The PDK used here is IHP SG13G2 with a modified .lib file: the timing, capacitance and power values were changed, while the .lef, .gds and wire RC files are unchanged. All results below are for the modified .lib, and differ from what the original PDK gives.

### config.mk
export PLATFORM = ihp-sg13g2
export DESIGN_NAME = hud_bar_render
export DESIGN_NICKNAME = d
export VERILOG_FILES = /design/src/rtl/hud_bar_render.sv
export SDC_FILE = /design/constraint.sdc
export NUM_CORES = 1
export LEC_CHECK = 0
export ABC_CLOCK_PERIOD_IN_PS = 3450
export BUFFER_PORTS_ARGS = -buffer_cell sg13g2_buf_2
export CORE_MARGIN = 20
export CORE_UTILIZATION = 47
export CTS_CLUSTER_DIAMETER = 40
export CTS_CLUSTER_SIZE = 5
export DETAILED_ROUTE_END_ITERATION = 16
export LIB_FILES = /design/modified/sg13g2_stdcell_typ_1p20V_25C.lib
export PLACE_DENSITY = 0.81
export SYNTH_ARGS = -nofsm -noshare
export SYNTH_HDL_FRONTEND = slang
export SYNTH_SLANG_ARGS = --single-unit
### constraint.sdc
create_clock -name clk -period 3.45 [get_ports clk]
set_input_delay 0.1725 -clock clk [delete_from_list [all_inputs] [get_ports clk]]
set_output_delay 0.1725 -clock clk [all_outputs]
set_load 0.05 [all_outputs]
### src/rtl/hud_bar_render.sv
// hud_bar_render: bordered N-segment HUD bar with per-frame latched level, low-level
// blink and registered pixel output. Define HUD_GHOST_EN to add the draining damage ghost trail.
module hud_bar_render #(
  parameter int          X0           = 120,
  parameter int          Y0           = 52,
  parameter int          SEG_W        = 20,
  parameter int          SEG_NUM      = 9,
  parameter int          BAR_H        = 16,
  parameter int          VAL_W        = 5,
  parameter int          LOW_TH       = 2,
  parameter int          BLINK_FRAMES = 15,
  parameter int          GHOST_FRAMES = 4,
  parameter logic [11:0] FILL_COLOR   = 12'hF00
) (
  input  logic             clk,
  input  logic             rst_n,
  input  logic             enable,
  input  logic             frame_tick,
  input  logic [VAL_W-1:0] value,
  input  logic [10:0]      VGA_xpos,
  input  logic [10:0]      VGA_ypos,
  output logic [11:0]      VGA_data,
  output logic             pixel_hit
);

  localparam int LVL_W = $clog2(SEG_NUM + 1);
  localparam int BC_W  = (BLINK_FRAMES > 1) ? $clog2(BLINK_FRAMES) : 1;

  localparam logic [10:0]      X0_L      = 11'(X0);
  localparam logic [10:0]      X1_L      = 11'(X0 + SEG_NUM * SEG_W);
  localparam logic [10:0]      Y0_L      = 11'(Y0);
  localparam logic [10:0]      Y1_L      = 11'(Y0 + BAR_H);
  localparam logic [10:0]      SEG_W_L   = 11'(SEG_W);
  localparam logic [31:0]      SEG_NUM_U = 32'(SEG_NUM);
  localparam logic [31:0]      LOW_TH_U  = 32'(LOW_TH);
  localparam logic [LVL_W-1:0] SEG_NUM_L = LVL_W'(SEG_NUM);
  localparam logic [BC_W-1:0]  BC_LAST   = BC_W'(BLINK_FRAMES - 1);

  if (SEG_W < 2 || SEG_NUM < 1 || BLINK_FRAMES < 1 || GHOST_FRAMES < 1) begin : g_cfg_err
    $error("hud_bar_render: invalid geometry or frame-count parameters");
  end

  logic [LVL_W-1:0] r_level;
  logic [BC_W-1:0]  r_bcnt;
  logic             r_bphase;
  logic [LVL_W-1:0] w_tgt;
  logic [LVL_W-1:0] w_ghost;
  logic             w_upd;

  assign w_tgt = (32'(value) > SEG_NUM_U) ? SEG_NUM_L : LVL_W'(value);
  assign w_upd = frame_tick & enable;

  // Frame-rate state: level and blink phase only move on an enabled frame tick
  always_ff @(posedge clk or negedge rst_n) begin
    if (!rst_n) begin
      r_level  <= '0;
      r_bcnt   <= '0;
      r_bphase <= 1'b0;
    end else if (w_upd) begin
      r_level <= w_tgt;
      if (r_bcnt == BC_LAST) begin
        r_bcnt   <= '0;
        r_bphase <= ~r_bphase;
      end else begin
        r_bcnt <= r_bcnt + 1'b1;
      end
    end
  end

`ifdef HUD_GHOST_EN
  localparam int              GC_W    = (GHOST_FRAMES > 1) ? $clog2(GHOST_FRAMES) : 1;
  localparam logic [GC_W-1:0] GC_LAST = GC_W'(GHOST_FRAMES - 1);

  logic [LVL_W-1:0] r_ghost;
  logic [GC_W-1:0]  r_gcnt;

  // A drop freezes the ghost at the old level; it then drains one segment per GHOST_FRAMES ticks
  always_ff @(posedge clk or negedge rst_n) begin
    if (!rst_n) begin
      r_ghost <= '0;
      r_gcnt  <= '0;
    end else if (w_upd) begin
      if (w_tgt < r_level) begin
        r_gcnt <= '0;
      end else if (r_ghost <= w_tgt) begin
        r_ghost <= w_tgt;
        r_gcnt  <= '0;
      end else if (r_gcnt == GC_LAST) begin
        r_ghost <= r_ghost - 1'b1;
        r_gcnt  <= '0;
      end else begin
        r_gcnt <= r_gcnt + 1'b1;
      end
    end
  end

  assign w_ghost = r_ghost;
`else
  assign w_ghost = r_level;
`endif

  logic [10:0] w_xr;
  logic [10:0] w_fill_end;
  logic [10:0] w_ghost_end;
  logic        w_in_box;
  logic        w_border;
  logic        w_div;
  logic        w_blink;
  logic [11:0] w_data;
  logic        w_hit;

  assign w_xr        = VGA_xpos - X0_L;
  assign w_fill_end  = 11'(r_level) * SEG_W_L;
  assign w_ghost_end = 11'(w_ghost) * SEG_W_L;
  assign w_in_box    = (VGA_xpos >= X0_L) && (VGA_xpos <= X1_L) &&
                       (VGA_ypos >= Y0_L) && (VGA_ypos <= Y1_L);
  assign w_border    = (VGA_xpos == X0_L) || (VGA_xpos == X1_L) ||
                       (VGA_ypos == Y0_L) || (VGA_ypos == Y1_L);
  assign w_blink     = (r_level != '0) && (32'(r_level) <= LOW_TH_U);

  always_comb begin
    w_div = 1'b0;
    for (int k = 1; k < SEG_NUM; k++) begin
      if (w_xr == 11'(k * SEG_W)) w_div = 1'b1;
    end
  end

  // Classification order matters: border, divider, fill, ghost, empty interior
  always_comb begin
    w_data = 12'h000;
    w_hit  = 1'b0;
    if (w_in_box) begin
      w_hit = 1'b1;
      if (w_border) begin
        w_data = 12'hF00;
      end else if (w_div) begin
        w_data = 12'h000;
      end else if (w_xr < w_fill_end) begin
        w_data = (w_blink && r_bphase) ? 12'hFFF : FILL_COLOR;
      end else if (w_xr < w_ghost_end) begin
        w_data = 12'hFF0;
      end
    end
  end

  // Output register stage: one clock of latency, blanked while disabled
  always_ff @(posedge clk or negedge rst_n) begin
    if (!rst_n) begin
      VGA_data  <= 12'h000;
      pixel_hit <= 1'b0;
    end else if (enable) begin
      VGA_data  <= w_data;
      pixel_hit <= w_hit;
    end else begin
      VGA_data  <= 12'h000;
      pixel_hit <= 1'b0;
    end
  end

endmodule

### ihp-sg13g2_excerpts/config.mk
# Some lines of ihp-sg13g2/config.mk
# The design's config.mk overrides what is set with ?=.
export DONT_USE_CELLS += \
sg13g2_lgcp_1 \
sg13g2_sighold \
sg13g2_slgcp_1 \
sg13g2_dfrbp_2
export MIN_ROUTING_LAYER    ?= Metal2
export MAX_ROUTING_LAYER    ?= Metal5
### ihp-sg13g2_excerpts/tech.lef
# Some lines of ihp-sg13g2/lef/sg13g2_tech.lef
LAYER Metal1
  TYPE ROUTING ;
  DIRECTION HORIZONTAL ;
  PITCH 0.42 ;
  WIDTH 0.16 ;
END Metal1
LAYER Metal2
  TYPE ROUTING ;
  DIRECTION VERTICAL ;
  PITCH 0.48 ;
  WIDTH 0.20 ;
END Metal2
LAYER Metal3
  TYPE ROUTING ;
  DIRECTION HORIZONTAL ;
  PITCH 0.42 ;
  WIDTH 0.20 ;
END Metal3
LAYER Metal4
  TYPE ROUTING ;
  DIRECTION VERTICAL ;
  PITCH 0.48 ;
  WIDTH 0.20 ;
END Metal4
LAYER Metal5
  TYPE ROUTING ;
  DIRECTION HORIZONTAL ;
  PITCH 0.42 ;
  WIDTH 0.20 ;
END Metal5
# Some lines of ihp-sg13g2/lef/sg13g2_stdcell.lef
SITE CoreSite
  CLASS CORE ;
  SIZE 0.48 BY 3.78 ;
END CoreSite
### ihp-sg13g2_excerpts/setRC.tcl
# Some lines of ihp-sg13g2/setRC.tcl
# kohm/um and pF/um, for estimates until the routed wires are extracted.
set_layer_rc -layer Metal2 -resistance 2.53519E-03 -capacitance 1.69121E-04
set_layer_rc -layer Metal3 -resistance 1.54329E-03 -capacitance 1.82832E-04
set_layer_rc -layer Metal4 -resistance 6.31424E-04 -capacitance 1.66454E-04
set_layer_rc -layer Metal5 -resistance 6.84051E-04 -capacitance 8.57431E-05
set_wire_rc -signal -resistance 2.07259E-03 -capacitance 1.73072E-04
set_wire_rc -clock -resistance 2.48603E-03 -capacitance 1.44812E-04
### ihp-sg13g2_excerpts/modified/cells.lib
/* modified .lib: these are not the original PDK's values */
/* An excerpt, not the whole library; the values are the modified ones that the flow read. It holds,
   for a selection of cell families, the type with the most total area after synthesis of run 1. It
   also covers part of the worst setup path after layout of run 1. Some of that path's arcs have
   their delay table, with only the index points near the path's slews and loads. Where several
   tables fit an arc's edges, the slowest sets its delay; tables that set no delay on this path are
   left out. Further tables are examples, with their first few index points only. Other cells,
   attributes and tables are omitted. */
/* /design/modified/sg13g2_stdcell_typ_1p20V_25C.lib (modified) */
library (sg13g2_stdcell_typ_1p20V_25C) {
  delay_model : table_lookup;
  capacitive_load_unit (1,pf);
  leakage_power_unit : "1pW";
  time_unit : "1ns";
  voltage_unit : "1V";
  nom_voltage : 1.2;
  power_lut_template (POWER_7x7ds1) {
    variable_1 : input_transition_time;
    variable_2 : total_output_net_capacitance;
  }
  lu_table_template (TIMING_DELAY_7x7ds1) {
    variable_1 : input_net_transition;
    variable_2 : total_output_net_capacitance;
  }
  power_lut_template (passive_POWER_7x1ds1) {
    variable_1 : input_transition_time;
  }
  cell (sg13g2_a21oi_1) {
    area : 9.072;
    pin (Y) {
      direction : "output";
      function : "!((A1*A2)+B1)";
      max_capacitance : 0.3;
      timing () {
        related_pin : "A1";
        timing_sense : negative_unate;
        timing_type : combinational;
        cell_fall (TIMING_DELAY_7x7ds1) {
          index_1 ("0.0186, 0.0966, 0.174");
          index_2 ("0.001, 0.0234, 0.039");
          values ( \
            "0.0450154, 0.153076, 0.226065", \
            "0.0782412, 0.200967, 0.274616", \
            "0.0990276, 0.243089, 0.320835" \
          );
        }
      }
    }
    pin (A1) {
      direction : "input";
      capacitance : 0.00280295;
    }
    pin (A2) {
      direction : "input";
      capacitance : 0.00283603;
    }
    pin (B1) {
      direction : "input";
      capacitance : 0.00267681;
    }
  }
  cell (sg13g2_a22oi_1) {
    area : 10.8486;
    cell_leakage_power : 181.913;
    pin (Y) {
      direction : "output";
      function : "!((A1*A2)+(B1*B2))";
      max_capacitance : 0.3;
    }
    pin (A1) {
      direction : "input";
      capacitance : 0.00288636;
    }
    pin (A2) {
      direction : "input";
      capacitance : 0.00287899;
    }
    pin (B1) {
      direction : "input";
      capacitance : 0.00282522;
    }
    pin (B2) {
      direction : "input";
      capacitance : 0.00280431;
    }
  }
  cell (sg13g2_and2_1) {
    area : 9.072;
    cell_leakage_power : 189.902;
    pin (X) {
      direction : "output";
      function : "(A*B)";
      max_capacitance : 0.3;
      timing () {
        related_pin : "A";
        timing_sense : positive_unate;
        timing_type : combinational;
        cell_rise (TIMING_DELAY_7x7ds1) {
          index_1 ("0.0186, 0.0966, 0.174");
          index_2 ("0.001, 0.0234, 0.039");
          values ( \
            "0.0861867, 0.175607, 0.232421", \
            "0.128033, 0.218719, 0.275434", \
            "0.155494, 0.247254, 0.304262" \
          );
        }
      }
    }
    pin (A) {
      direction : "input";
      capacitance : 0.00223745;
    }
    pin (B) {
      direction : "input";
      capacitance : 0.00223179;
    }
  }
  cell (sg13g2_buf_1) {
    area : 7.2576;
    pin (X) {
      direction : "output";
      function : "A";
      max_capacitance : 0.3;
      timing () {
        related_pin : "A";
        timing_sense : positive_unate;
        timing_type : combinational;
        cell_rise (TIMING_DELAY_7x7ds1) {
          index_1 ("0.0966, 0.174, 0.3294, 0.6408");
          index_2 ("0.0234, 0.039, 0.0648");
          values ( \
            "0.205935, 0.266167, 0.365272", \
            "0.235675, 0.295793, 0.395065", \
            "0.279732, 0.339737, 0.43856", \
            "0.343631, 0.403121, 0.501819" \
          );
        }
      }
    }
    pin (A) {
      direction : "input";
      capacitance : 0.00210495;
    }
  }
  cell (sg13g2_buf_8) {
    area : 23.5872;
    cell_leakage_power : 990.547;
    pin (X) {
      direction : "output";
      function : "A";
      max_capacitance : 2.4;
    }
    pin (A) {
      direction : "input";
      capacitance : 0.00796618;
    }
  }
  cell (sg13g2_dfrbpq_1) {
    area : 48.9888;
    cell_leakage_power : 934.244;
    pin (Q) {
      direction : "output";
      function : "IQ";
      max_capacitance : 0.3;
      timing () {
        related_pin : "CLK";
        timing_sense : non_unate;
        timing_type : rising_edge;
        cell_rise (TIMING_DELAY_7x7ds1) {
          index_1 ("0.0186, 0.0966");
          index_2 ("0.001, 0.0234, 0.039");
          values ( \
            "0.239157, 0.338981, 0.405254", \
            "0.296641, 0.397344, 0.463795" \
          );
        }
      }
    }
    pin (CLK) {
      direction : "input";
      capacitance : 0.0025758;
      internal_power () {
        rise_power (passive_POWER_7x1ds1) {
          index_1 ("0.0186, 0.0966");
          values ( \
            "0.0175644, 0.0169502" \
          );
        }
      }
    }
    pin (D) {
      direction : "input";
      capacitance : 0.00132025;
    }
    pin (RESET_B) {
      direction : "input";
      capacitance : 0.00473059;
    }
    ff (IQ,IQN) {
      clear : "RESET_B'";
      clocked_on : "CLK";
      next_state : "D";
    }
  }
  cell (sg13g2_inv_1) {
    area : 5.4432;
    cell_leakage_power : 76.8639;
    pin (Y) {
      direction : "output";
      function : "!(A)";
      max_capacitance : 0.3;
      timing () {
        related_pin : "A";
        timing_sense : negative_unate;
        timing_type : combinational;
        cell_rise (TIMING_DELAY_7x7ds1) {
          index_1 ("0.0186, 0.0966, 0.174");
          index_2 ("0.001, 0.0234");
          values ( \
            "0.0236494, 0.0976314", \
            "0.0458084, 0.146486", \
            "0.0568782, 0.185185" \
          );
        }
      }
    }
    pin (A) {
      direction : "input";
      capacitance : 0.00329757;
    }
  }
  cell (sg13g2_mux2_1) {
    area : 18.144;
    cell_leakage_power : 285.753;
    pin (X) {
      direction : "output";
      function : "(!S*A0)+(S*A1)";
      max_capacitance : 0.3;
      timing () {
        related_pin : "S";
        timing_sense : positive_unate;
        timing_type : combinational;
        when : "(!A0 * A1)";
        cell_rise (TIMING_DELAY_7x7ds1) {
          index_1 ("0.0186, 0.0966");
          index_2 ("0.001, 0.0234");
          values ( \
            "0.0784466, 0.145647", \
            "0.110012, 0.177785" \
          );
        }
      }
    }
    pin (A0) {
      direction : "input";
      capacitance : 0.00269713;
    }
    pin (A1) {
      direction : "input";
      capacitance : 0.00279807;
    }
    pin (S) {
      direction : "input";
      capacitance : 0.0048988;
    }
  }
  cell (sg13g2_nand2_1) {
    area : 7.2576;
    cell_leakage_power : 131.618;
    pin (Y) {
      direction : "output";
      function : "!(A*B)";
      max_capacitance : 0.3;
    }
    pin (A) {
      direction : "input";
      capacitance : 0.00259734;
    }
    pin (B) {
      direction : "input";
      capacitance : 0.00268031;
    }
  }
  cell (sg13g2_nand4_1) {
    area : 10.8864;
    pin (Y) {
      direction : "output";
      function : "!(A*B*C*D)";
      max_capacitance : 0.3;
      timing () {
        related_pin : "D";
        timing_sense : negative_unate;
        timing_type : combinational;
        cell_fall (TIMING_DELAY_7x7ds1) {
          index_1 ("0.0186, 0.0966");
          index_2 ("0.001, 0.0234");
          values ( \
            "0.118628, 0.373073", \
            "0.155575, 0.414679" \
          );
        }
      }
    }
    pin (A) {
      direction : "input";
      capacitance : 0.00258393;
    }
    pin (B) {
      direction : "input";
      capacitance : 0.00270931;
    }
    pin (C) {
      direction : "input";
      capacitance : 0.00272616;
    }
    pin (D) {
      direction : "input";
      capacitance : 0.00269941;
    }
  }
  cell (sg13g2_nor3_1) {
    area : 9.072;
    cell_leakage_power : 126.462;
    pin (Y) {
      direction : "output";
      function : "!(A+B+C)";
      max_capacitance : 0.3;
      timing () {
        related_pin : "A";
        timing_sense : negative_unate;
        timing_type : combinational;
        cell_rise (TIMING_DELAY_7x7ds1) {
          index_1 ("0.0186, 0.0966");
          index_2 ("0.001, 0.0234");
          values ( \
            "0.0698576, 0.250798", \
            "0.0931294, 0.275715" \
          );
        }
      }
      internal_power () {
        related_pin : "C";
        rise_power (POWER_7x7ds1) {
          index_1 ("0.0186, 0.0966");
          index_2 ("0.001, 0.0234, 0.039");
          values ( \
            "0.00570861, 0.00633656, 0.0063242", \
            "0.00544919, 0.00592428, 0.00595326" \
          );
        }
      }
    }
    pin (A) {
      direction : "input";
      capacitance : 0.00343252;
    }
    pin (B) {
      direction : "input";
      capacitance : 0.00344538;
    }
    pin (C) {
      direction : "input";
      capacitance : 0.00330459;
    }
  }
  cell (sg13g2_o21ai_1) {
    area : 9.072;
    cell_leakage_power : 148.169;
    pin (Y) {
      direction : "output";
      function : "!((A1+A2)*B1)";
      max_capacitance : 0.3;
      timing () {
        related_pin : "A1";
        timing_sense : negative_unate;
        timing_type : combinational;
        cell_rise (TIMING_DELAY_7x7ds1) {
          index_1 ("0.0966, 0.174, 0.3294");
          index_2 ("0.001, 0.0234");
          values ( \
            "0.110604, 0.296997", \
            "0.132105, 0.329167", \
            "0.162609, 0.388044" \
          );
        }
      }
      internal_power () {
        related_pin : "B1";
        rise_power (POWER_7x7ds1) {
          index_1 ("0.0186, 0.0966");
          index_2 ("0.001, 0.0234, 0.039");
          values ( \
            "0.00200232, 0.00260952, 0.00260051", \
            "0.00182099, 0.00233046, 0.00237654" \
          );
        }
      }
    }
    pin (A1) {
      direction : "input";
      capacitance : 0.0034727;
    }
    pin (A2) {
      direction : "input";
      capacitance : 0.00344082;
    }
    pin (B1) {
      direction : "input";
      capacitance : 0.00330592;
    }
  }
  cell (sg13g2_or3_2) {
    area : 14.5152;
    cell_leakage_power : 262.393;
    pin (X) {
      direction : "output";
      function : "(A+B+C)";
      max_capacitance : 0.6;
      timing () {
        related_pin : "A";
        timing_sense : positive_unate;
        timing_type : combinational;
        cell_rise (TIMING_DELAY_7x7ds1) {
          index_1 ("0.0186, 0.0966");
          index_2 ("0.001, 0.0468");
          values ( \
            "0.0841496, 0.167382", \
            "0.133617, 0.217648" \
          );
        }
      }
    }
    pin (A) {
      direction : "input";
      capacitance : 0.00276669;
    }
    pin (B) {
      direction : "input";
      capacitance : 0.00269805;
    }
    pin (C) {
      direction : "input";
      capacitance : 0.00256448;
    }
  }
  cell (sg13g2_xnor2_1) {
    area : 14.5152;
    cell_leakage_power : 188.924;
    pin (Y) {
      direction : "output";
      function : "!(A^B)";
      max_capacitance : 0.3;
    }
    pin (A) {
      direction : "input";
      capacitance : 0.00612775;
    }
    pin (B) {
      direction : "input";
      capacitance : 0.00554626;
    }
  }
  cell (sg13g2_xor2_1) {
    area : 14.5152;
    pin (X) {
      direction : "output";
      function : "(A^B)";
      max_capacitance : 0.3;
      timing () {
        related_pin : "B";
        timing_sense : positive_unate;
        timing_type : combinational;
        when : "!A";
        cell_rise (TIMING_DELAY_7x7ds1) {
          index_1 ("0.0186, 0.0966, 0.174, 0.3294");
          index_2 ("0.001, 0.0234");
          values ( \
            "0.0711159, 0.19318", \
            "0.100867, 0.224994", \
            "0.121095, 0.245294", \
            "0.150959, 0.275463" \
          );
        }
      }
    }
    pin (A) {
      direction : "input";
      capacitance : 0.00626234;
    }
    pin (B) {
      direction : "input";
      capacitance : 0.00559781;
    }
  }
}
(results with the modified .lib)
### The excerpt's cells in the synthesized netlist of run 1

Instances and area
* dfrbpq_1: number 12, area of all instances 587.9 um^2
* o21ai_1: number 16, area of all instances 145.2 um^2
* nor3_1: number 14, area of all instances 127.0 um^2
* buf_8: number 5, area of all instances 117.9 um^2
* a22oi_1: number 10, area of all instances 108.5 um^2
* a21oi_1: number 9, area of all instances 81.6 um^2
* buf_1: number 11, area of all instances 79.8 um^2
* nand2_1: number 11, area of all instances 79.8 um^2
* xnor2_1: number 5, area of all instances 72.6 um^2
* inv_1: number 13, area of all instances 70.8 um^2
* nand4_1: number 6, area of all instances 65.3 um^2
* xor2_1: number 4, area of all instances 58.1 um^2
* mux2_1: number 2, area of all instances 36.3 um^2
* and2_1: number 3, area of all instances 27.2 um^2
* or3_2: number 1, area of all instances 14.5 um^2
* types not in the excerpt (14): number 54, area of all instances 540.7 um^2
* all cells: number 176, area of all instances 2213.2 um^2

### Worst setup path after layout of run 1, arc by arc

Loads are pin plus wire capacitance. Wire resistance can move a delay away from a plain table lookup.

* path kind: register to register
* launch clock arrival: 0.2262 ns

Arc by arc
* dfrbpq_1: arc CLK->Q, transitions rise->rise, wire delay to the input 0.0000 ns, slew at the input 0.0875 ns, fanout 7, load 0.0298 pF, cell delay 0.4176 ns, arrival at the output 0.6437 ns
* buf_1: arc A->X, transitions rise->rise, wire delay to the input 0.0003 ns, slew at the input 0.1935 ns, fanout 8, load 0.0388 pF, cell delay 0.3002 ns, arrival at the output 0.9442 ns
* o21ai_1: arc A1->Y, transitions rise->fall, wire delay to the input 0.0008 ns, slew at the input 0.2262 ns, fanout 2, load 0.0077 pF, cell delay 0.1563 ns, arrival at the output 1.1013 ns
* a22oi_1: arc A2->Y, transitions fall->rise, wire delay to the input 0.0001 ns, slew at the input 0.0982 ns, fanout 2, load 0.0122 pF, cell delay 0.1815 ns, arrival at the output 1.2828 ns
* xor2_1: arc B->X, transitions rise->rise, wire delay to the input 0.0001 ns, slew at the input 0.1568 ns, fanout 1, load 0.0071 pF, cell delay 0.1506 ns, arrival at the output 1.4336 ns
* mux2_1: arc S->X, transitions rise->rise, wire delay to the input 0.0000 ns, slew at the input 0.0895 ns, fanout 1, load 0.0043 pF, cell delay 0.1170 ns, arrival at the output 1.5506 ns
* nand4_1: arc D->Y, transitions rise->fall, wire delay to the input 0.0000 ns, slew at the input 0.0366 ns, fanout 1, load 0.0050 pF, cell delay 0.1733 ns, arrival at the output 1.7240 ns
* o21ai_1: arc A1->Y, transitions fall->rise, wire delay to the input 0.0000 ns, slew at the input 0.1370 ns, fanout 2, load 0.0080 pF, cell delay 0.1822 ns, arrival at the output 1.9063 ns
* a21oi_1: arc A1->Y, transitions rise->fall, wire delay to the input 0.0000 ns, slew at the input 0.1395 ns, fanout 1, load 0.0023 pF, cell delay 0.0976 ns, arrival at the output 2.0039 ns

* arrival time: 2.0039 ns
* required time: 3.5004 ns
* slack: 1.4965 ns

(results with the modified .lib)
==> reports/metrics.cfg, run 1 <==
[run_status]
outcome=finished clean

[place]
place.gp.congestion=0.584
pre_cts_ws_ns=1.56
port_buffers=43
dpl.hpwl_um=3800

[worst_setup_path]
worstSetupEndpoint=VGA_data[10]
crit_top_cell=o21ai_1
path_max_fanout=8
crit_type=reg -> reg
cpPeakStageDelay_ns=0.42
rr_endpoint=VGA_data[10]
critPathSlowestCell=dfrbpq_1
end_kind=flop
reg2reg_slack_ns=1.50
cp_cell_sequence=buf_1 > o21ai_1 > a22oi_1 > xor2_1 > mux2_1 > nand4_1 > o21ai_1 > a21oi_1
crit_start=r_level[1]
reg2reg_depth=8
critPathLaunchType=flop
critPathArrivalTime_ns=2.00
rr_startpoint=r_level[1]
required_ns=3.50
critical-path-top-delay-family=compound AO/OA/AOI/OAI gates
cp_num_buf_inv=1
cp.depth=8

[die]
die-width_um=109
coreArea_um2=4380
rows=17
ios=44
initial_core_util_pct=50.5
die-area_um2=11800
num_tap_cells=0
die_h_um=109

[job]
cap_violations=0

[routing]
wl_um=4500
vias=1276
wl_per_cell_um=21.2
drt-pass1-iter-count=4
via_per_inst=6.02
drt_iter0_drc=67
antenna_left=0
route.detailed.drc=0

[sta]
hold_viol_final=0
drv_fanout=0
fin_crit_ns=1.95
fmaxAchievable_mhz=512
fin_setup_tns_ns=0
finalMaxSlewViolations=0
worstMarginPinSlew_ns=0.279
skew_ns=0.00415
relSlewSlack_pct=88.9
finalWorstSetupSlack_ns=1.50
setup_viol=0
rsz0062_at_grt=false
fin_crit_sh_pct=56.6

[cts]
cts_buffers=3
insertion_delay_ns=0.23
cts_tree=built
root_buffer=buf_2
cts_max_level=1
post-cts-setup-buffers=0
clkSlewWorstSetupHoldPaths_ns=0.09
cts_sinks=12
postCtsResizedCells=0
postCtsHoldBufs=0
clockBufferDepth=2

[synthesis]
synth-main-ff-cell=dfrbpq_1
synthCells=176
syn_area_per_cell_um2=12.6
synth_area_um2=2210
synth_seq_area_share_pct=26.6
yosys.area.top_type=dfrbpq_1
synth_area_leaders=dfrbpq_1, o21ai_1, nor3_1, buf_8, a22oi_1
yosysTopAreaCellShare_pct=26.6
synth_seq_cells=12
synth.distinct_cells=29
syn-num-nets=207
yosysWarnings=1

[min_path]
hp-class=in -> reg

[global_routing]
grt_pass1_vias=1274
grt_util_metal3_pct=8.30
use_metal2_pct=13.8
grt_overflow=0
grt_pass1_wl_um=7520
grt_usage_pct=5.35
grt_use_metal4_pct=0
antenna_found_initial=0
grt_max_degree=9
grt_busiest_layer=Metal2

[pwr]
powerDensity_nw_per_um2=213
p_leak_nw=198
peakVddDrop_uv=543

[final_layout]
fin_nets=245
synthToLayoutAreaGrowth_pct=11.2
fillCellCount=264
diodes=0
drive_above_1_share_pct=24.1

flip-flops by register name, summed over array words and instances (netlist names):
| register | flops |
|---|---|
| pixel_hit | 1 |
| r_bphase | 1 |
| r_level | 4 |
| VGA_data | 2 |
| r_bcnt | 4 |
kinds of logic after synthesis:
group | synth area share, %
buffers and inverters | 14.4
flip-flops | 26.6
AO/OA/AOI/OAI | 20.1
AND/OR/NAND/NOR | 30.5
XOR/XNOR | 5.90
multiplexers | 2.54
how the worst min path moves through the flow:
stage	startpoint	end	slack [ns]	cells after the start
global route	value[2]	r_level[2]	0.17	3
CTS	value[2]	r_level[2]	0.18	3
global placement	r_bphase	r_bphase	0.39	1
floorplan	rst_n	VGA_data[10]	0.32	0
finish	value[2]	r_level[2]	0.18	3
detailed placement	r_bphase	r_bphase	0.39	1
cell usage in the layout, fill, tap and decap left out:
master,instances
buf_2,46
o21ai_1,16
nor3_1,14
inv_1,13
dfrbpq_1,12
nor2_1,12
nand2_1,11
buf_1,11
a22oi_1,10
a21oi_1,9
nor2b_1,8
nand4_1,6
nand2b_1,5
nor4_1,5
nand3_1,5
xnor2_1,5
a21o_1,4
xor2_1,4
and2_1,3
a221oi_1,3
and3_1,2
nand2_2,2
mux2_1,2
or3_2,1
a21oi_2,1
mux2_2,1
or2_1,1
worst min-delay path: cells and delay by family:
family	cells	cell delay, ns
compound gates	1	0.07
buf+inv	2	0.13
synth_stat cells (all sizes together) (3+ instances only):
| cell type | n |
|---|---|
| dfrbpq | 12 |
| nand2b | 5 |
| inv | 13 |
| xnor2 | 5 |
| buf | 21 |
| nand2 | 13 |
| and2 | 3 |
| a21o | 4 |
| nor2 | 12 |
| a22oi | 10 |
| o21ai | 16 |
| nand3 | 5 |
| a221oi | 3 |
| a21oi | 10 |
| nor4 | 5 |
| nand4 | 6 |
| nor3 | 14 |
| nor2b | 8 |
| xor2 | 4 |
| mux2 | 3 |
power by group:
part / internal, mW / total (mW) / switching, mW
Sequential: 0.343 / 0.362 / 0.0187
Clock: 0.0204 / 0.0454 / 0.0249
Combinational: 0.0681 / 0.117 / 0.0493
Total: 0.432 / 0.525 / 0.0928
final cells by class:
cell class | count | area [um^2] | share of cell area [%]
Clock buffer | 3 | 27.2 | 1.11
Inverter | 13 | 70.8 | 2.87
Multi-Input combinational cell | 130 | 1310 | 53.1
Sequential cell | 12 | 588 | 23.9
Timing Repair Buffer | 54 | 470 | 19.1
layer usage:
layer	up-vias	routed length, um	part of all wire, %
Metal4	0	39	0.87
Metal2	573	2410	54
Metal1	689	-	-
Metal3	14	2050	46
Metal5	-	0	0
through the flow:
| step | total power, mW | cells | area (um^2) | hold WS, ns | util [%] |
|---|---|---|---|---|---|
| 2_1_floorplan | 0.460 | 176 | 2210 | 0.315 | - |
| 3_3_place_gp | 0.484 | 209 | 2430 | 0.393 | 55.6 |
| 3_5_place_dp | 0.486 | 209 | 2430 | 0.394 | 55.6 |
| 4_1_cts | 0.525 | 212 | 2460 | 0.179 | 56.2 |
| 5_1_grt | 0.543 | 212 | 2460 | 0.166 | 56.2 |
| 6_report | 0.525 | 212 | 2460 | 0.179 | 56.2 |
Note: power is estimated with default switching activity, not from simulation.
==> run 2, diff against run 1 <==
ABC_AREA = 1   (was default)
ABC_CLOCK_PERIOD_IN_PS = 1800   (was 3450)
clock period = 1.8 ns   (was 3.45 ns; I/O delays follow)
(results with the modified .lib)
==> reports/metrics.cfg, run 2 <==
[worst_setup_path]
crit_start=r_level[1]
cp_cell_sequence=nor2_1 > nor2_1 > inv_1 > nor3_1 > nor2b_1 > nor2_1 > inv_1 > nor2_2 > nand2_2 > nor2_2 > nor2b_1 > nor2b_1
reg2reg_slack_ns=0.19  ; -1.31 ns
rr_startpoint=r_level[1]
crit_type=reg -> reg
critical-path-top-delay-family=simple AND/OR/NAND/NOR gates
path_max_fanout=6  ; -2
required_ns=1.85  ; -1.65 ns
critPathArrivalTime_ns=1.66  ; -0.34 ns
critPathSlowestCell=dfrbpq_1
cpPeakStageDelay_ns=0.44  ; +0.02 ns
critPathLaunchType=flop
cp_num_buf_inv=2  ; +1
end_kind=flop

[die]
die-width_um=108  ; -0.13%
die-area_um2=11800  ; -0.26%
coreArea_um2=4380  ; unchanged
ios=44  ; unchanged
num_tap_cells=0  ; unchanged
initial_core_util_pct=50.3  ; -0.21 points
rows=17  ; unchanged
die_h_um=108  ; -0.13%

[final_layout]
diodes=0  ; unchanged
fin_nets=280  ; +14%
drive_above_1_share_pct=22.7  ; -1.4 points
top_regs=r_bcnt x4, r_level x4, VGA_data x2
synthToLayoutAreaGrowth_pct=15.2
layout_commonest_cell=nor2_1
fin_cells=247  ; +17%
fillCellCount=271  ; +2.7%
final_cell_mix=nor2_1, buf_2, inv_1

[sta]
fin_crit_sh_pct=89.7  ; +33 points
skew_ns=0.00634  ; +0.00219 ns
drv_fanout=0  ; unchanged
fin_crit_ns=1.61  ; -0.339 ns
relSlewSlack_pct=89.9  ; +1.0 points
rsz0062_at_grt=false
finalMaxSlewViolations=0  ; unchanged
fmaxAchievable_mhz=619  ; +21%
fin_setup_tns_ns=0  ; unchanged
setup_viol=0  ; unchanged
worstMarginPinSlew_ns=0.252  ; -0.0261 ns
hold_viol_final=0  ; unchanged

[synthesis]
synth-xor-area-share_pct=4.61  ; -1.3 points
synth_comb_area_leader=simple AND/OR/NAND/NOR gates
synth_seq_area_share_pct=26.7  ; +0.11 points
syn_area_per_cell_um2=10.5  ; -17%
synthCells=210  ; +19%
synth_area_um2=2200  ; -0.41%
yosys.cell_count.top_type=nor2_1
yosysWarnings=1  ; unchanged
yosysTopAreaCellShare_pct=26.7  ; +0.11 points
syn-num-nets=241  ; +16%
synth_seq_cells=12  ; unchanged
yosys.area.top_type=dfrbpq_1
synth-main-ff-cell=dfrbpq_1
yosys-mux-area-fraction_pct=0  ; -2.5 points
yosys-top-cells-count=nor2_1, inv_1, nand2_1, nor2b_1, nor3_1
synthSimpleGateAreaFrac_pct=50.0  ; +19 points
synth.distinct_cells=23  ; -21%
synth_compound_area_share_pct=6.41  ; -14 points
synth_area_leaders=dfrbpq_1, nor2_1, inv_1, nor2b_1, nor3_1

[global_routing]
antenna_found_initial=0  ; unchanged
grt_max_degree=9  ; unchanged
grt_overflow=0  ; unchanged
grt_usage_pct=5.38  ; +0.030 points
grt_pass1_wl_um=7290  ; -3.2%
grt_pass1_vias=1313  ; +3.1%

[place]
place_inst=244  ; +17%
port_buffers=43  ; unchanged
place.gp.congestion=0.579  ; -0.89%
dpl.hpwl_um=3740  ; -1.7%

[pwr]
combPwrFrac_pct=23.6  ; +1.2 points
pwr-share-seq_pct=68.1  ; -0.9 points
clockPowerShare_pct=8.2  ; -0.5 points
p_int_mw=0.872  ; +100%
p_leak_nw=187  ; -5.2%
peakVddDrop_uv=3370  ; +520%
p_switching_mw=0.181  ; +95%
netSwitchingFraction_pct=17.2  ; -0.53 points
powerDensity_nw_per_um2=415  ; +94%

[cts]
cts_sinks=12  ; unchanged
cts_buffers=3  ; unchanged
insertion_delay_ns=0.23  ; about the same
post-cts-setup-buffers=0  ; unchanged
clkSlewWorstSetupHoldPaths_ns=0.09  ; about the same
postCtsHoldBufs=0  ; unchanged
root_buffer=buf_2
clockBufferDepth=2  ; unchanged
postCtsResizedCells=0  ; unchanged
cts_tree=built
cts_max_level=1  ; unchanged

[routing]
wl_um=4340  ; -3.6%
via_per_inst=5.23  ; -13%
vias=1293  ; +1.3%
drt-pass1-iter-count=4  ; unchanged
antenna_left=0  ; unchanged
route.detailed.drc=0  ; unchanged
wl_per_cell_um=17.6  ; -17%
drt_iter0_drc=63  ; -6.0%

[job]
cap_violations=0  ; unchanged

[min_path]
hold_start=value[4]
hp-class=in -> reg

[run_status]
outcome=finished clean

==> run 2: cell count changes after synthesis, sizes merged, moves of 4 or more <==
cell,delta
nor2,+51
inv,+19
o21ai,-15
buf,-10
nand2,+10
nor2b,+8
a22oi,-7
nand4,-6
a21o,-4
==> run 2: cell type report <==
cell class	count	area, um^2	share of cell area, %
Inverter	32	176	6.93
Timing Repair Buffer	45	405	15.9
Sequential cell	12	588	23.1
Clock buffer	3	27.2	1.07
Multi-Input combinational cell	155	1340	52.9
==> run 2: tightest hold or removal path: stages <==
cell	delay, ns
buf_2	0.09
a21oi_1	0.05
a22oi_1	0.05
==> run 2: logic make-up after synthesis <==
group                     after synthesis
AOI/OAI and AO/OA                      15
xor gates and xnor gates                7
buffers and inverters                  43
DFF                                    12
and+or+nand+nor                       133
==> run 2: path summary, 6_finish.rpt <==
check                               endpoint  cells after the start
worst max-delay path            VGA_data[10]                     12
worst min-delay path              r_level[0]                      3
worst max register to register  VGA_data[10]                     12
worst min register to register      r_bphase                      1
max in group asynchronous         r_level[2]                      2
min in group asynchronous          r_bcnt[3]                      1
==> run 2: metrics by stage <==
| step | util, % | hold WS, ns | setup slack, ns | total power [mW] | cell area (um^2) |
|---|---|---|---|---|---|
| after floorplan | - | 0.235 | 0.492 | 0.916 | 2200 |
| final | 58.0 | 0.0878 | 0.185 | 1.05 | 2540 |
| after global placement | 57.4 | 0.346 | 0.302 | 0.979 | 2510 |
| after CTS | 58.0 | 0.0715 | 0.203 | 1.06 | 2540 |
| after global routing | 58.0 | 0.0730 | 0.0341 | 1.10 | 2540 |
| after detailed placement | 57.4 | 0.345 | 0.262 | 0.980 | 2510 |
==> run 2: per-layer routing <==
metal | up-vias | routed length, um | GRT usage (%)
Metal1 | 722 | - | -
Metal2 | 555 | 2230 | 13.1
Metal3 | 16 | 2040 | 8.90
Metal4 | 0 | 63 | 0
Metal5 | - | 0 | 0
==> run 2: power groups by stage <==
| stage | clock network [mW] | registers [mW] | logic, mW |
|---|---|---|---|
| 2_1_floorplan | 0 | 0.724 | 0.193 |
| 3_3_place_gp | 0 | 0.733 | 0.246 |
| 3_5_place_dp | 0 | 0.733 | 0.248 |
| 4_1_cts | 0.0893 | 0.719 | 0.248 |
| 5_1_grt | 0.0958 | 0.722 | 0.278 |
| 6_report | 0.0866 | 0.718 | 0.249 |
==> run 3, diff against run 2 <==
CAP_MARGIN = 20   (was default)
CORE_MARGIN = 25   (was 20)
(results with the modified .lib)
==> reports/metrics.cfg, run 3 (same netlist as run 2, synthesis figures left out) <==
[worst_setup_path]
critPathArrivalTime_ns=1.58  ; -0.08 ns
cpPeakStageDelay_ns=0.39  ; -0.05 ns
end_kind=flop
crit_type=reg -> reg
required_ns=1.84  ; about the same
critPathLaunchType=flop
crit_top_cell=nor2b_1
critPathSlowestCell=dfrbpq_1
path_max_fanout=5  ; -1
cp_cell_sequence=nand2_1 > nor2_1 > inv_1 > nor3_1 > nor2b_1 > nor2_1 > inv_1 > nor2_2 > nand2_2 > nor2_2 > nor2b_1 > nor2b_1

[global_routing]
grt_pass1_wl_um=7370  ; +1.1%
grt_overflow=0  ; unchanged
grt_pass1_vias=1301  ; -0.91%
antenna_found_initial=0  ; unchanged
grt_max_degree=9  ; unchanged
grt_usage_pct=4.55  ; -0.83 points

[place]
place.gp.congestion=0.554  ; -4.3%
dpl_cell_area_um2=2510  ; unchanged
place_inst=244  ; unchanged
pre_cts_ws_ns=0.289  ; +0.0265 ns
port_buffers=43  ; unchanged
dpl.hpwl_um=3930  ; +5.2%

[sta]
rsz0062_at_grt=false
setup_viol=0  ; unchanged
fin_crit_sh_pct=85.0  ; -4.7 points
finalMaxSlewViolations=0  ; unchanged
fmaxAchievable_mhz=653  ; +5.5%
skew_ns=0.00273  ; -0.00361 ns
hold_viol_final=0  ; unchanged
relSlewSlack_pct=88.8  ; -1.1 points
fin_setup_tns_ns=0  ; unchanged
drv_fanout=0  ; unchanged
fin_crit_ns=1.53  ; -0.0841 ns
finalWorstSetupSlack_ns=0.269  ; +0.0841 ns
worstMarginPinSlew_ns=0.280  ; +0.0278 ns

[cts]
clockBufferDepth=2  ; unchanged
clkSlewWorstSetupHoldPaths_ns=0.07  ; -0.02 ns
cts_tree=built
post-cts-setup-buffers=0  ; unchanged
cts_buffers=3  ; unchanged
postCtsHoldBufs=0  ; unchanged
cts_max_level=1  ; unchanged
postCtsResizedCells=0  ; unchanged
cts_sinks=12  ; unchanged
root_buffer=buf_2
insertion_delay_ns=0.22  ; about the same

[routing]
antenna_left=0  ; unchanged
vias=1257  ; -2.8%
wl_um=4440  ; +2.3%
via_per_inst=5.09  ; -2.8%
route.detailed.drc=0  ; unchanged
drt_iter0_drc=58  ; -7.9%
drt-pass1-iter-count=4  ; unchanged
wl_per_cell_um=18.0  ; +2.3%

[min_path]
hp-class=in -> reg

[die]
initial_core_util_pct=50.7  ; +0.36 points
ios=44  ; unchanged
die-width_um=118  ; +9.2%
coreArea_um2=4350  ; -0.70%
die_h_um=118  ; +9.2%
die-area_um2=14000  ; +19%
rows=17  ; unchanged
num_tap_cells=0  ; unchanged

[pwr]
clockPowerShare_pct=7.9  ; -0.3 points
peakVddDrop_uv=4330  ; +28%
powerDensity_nw_per_um2=412  ; -0.57%
p_int_mw=0.873  ; about the same
p_switching_mw=0.174  ; -3.8%
pwr-share-seq_pct=68.6  ; +0.5 points
p_leak_nw=185  ; -1.3%
combPwrFrac_pct=23.6  ; about the same
netSwitchingFraction_pct=16.6  ; -0.55 points

[final_layout]
diodes=0  ; unchanged
fin_util_pct=58.4  ; +0.41 points
layout_commonest_cell=nor2_1
drive_above_1_share_pct=22.7  ; unchanged
final_cell_mix=nor2_1, buf_2, inv_1
stdcell_area_um2=2540  ; unchanged
top_regs=r_bcnt x4, r_level x4, VGA_data x2
synthToLayoutAreaGrowth_pct=15.2  ; unchanged
fin_nets=280  ; unchanged
fin_cells=247  ; unchanged

[job]
cap_violations=0  ; unchanged

[run_status]
outcome=finished clean

[run 3: cell counts in the layout (fill, tap and decap cells not counted)]
No cell type changed its count.
[run 3: layer usage]
metal	track usage [%]	wire length (um)	vias to the layer above
Metal1	-	-	730
Metal2	11.2	2460	506
Metal3	7.35	1930	19
Metal4	0.100	52	2
Metal5	0	2	-
[run 3: layout make-up]
type	count	area, um^2
multi-input cells	155	1340
inverters	32	176
repair buffers	45	405
clock buffers	3	27.2
fillers	263	1810
flip-flops and latches	12	588
[run 3: power by group through the flow]
stage / Combinational [mW] / Sequential (mW) / Clock (mW)
CTS: 0.247 / 0.719 / 0.0841
finish: 0.247 / 0.718 / 0.0825
global route: 0.275 / 0.724 / 0.0923
detailed placement: 0.246 / 0.732 / 0
floorplan: 0.193 / 0.724 / 0
global placement: 0.244 / 0.731 / 0
[run 3: critical path, delay by kind of cell, from the launching register on]
family | cells | cell delay, ns
buf+inv | 2 | 0.12
flops | 1 | 0.39
simple gates | 10 | 0.84
[run 3: stage by stage]
step	total power, mW	hold WS [ns]
after floorplan	0.916	0.235
after global placement	0.975	0.354
after detailed placement	0.977	0.354
after CTS	1.05	0.110
after global routing	1.09	0.114
final	1.05	0.120
[run 3: final timing paths]
kind | start | to | slack [ns] | depth (start not counted)
max | r_level[2] | VGA_data[10] | 0.27 | 12
min | value[2] | r_level[2] | 0.12 | 3
max reg2reg | r_level[2] | VGA_data[10] | 0.27 | 12
min reg2reg | r_bphase | r_bphase | 0.42 | 1
max in group asynchronous | rst_n | r_level[2] | 1.23 | 2
min in group asynchronous | rst_n | pixel_hit | 0.16 | 1
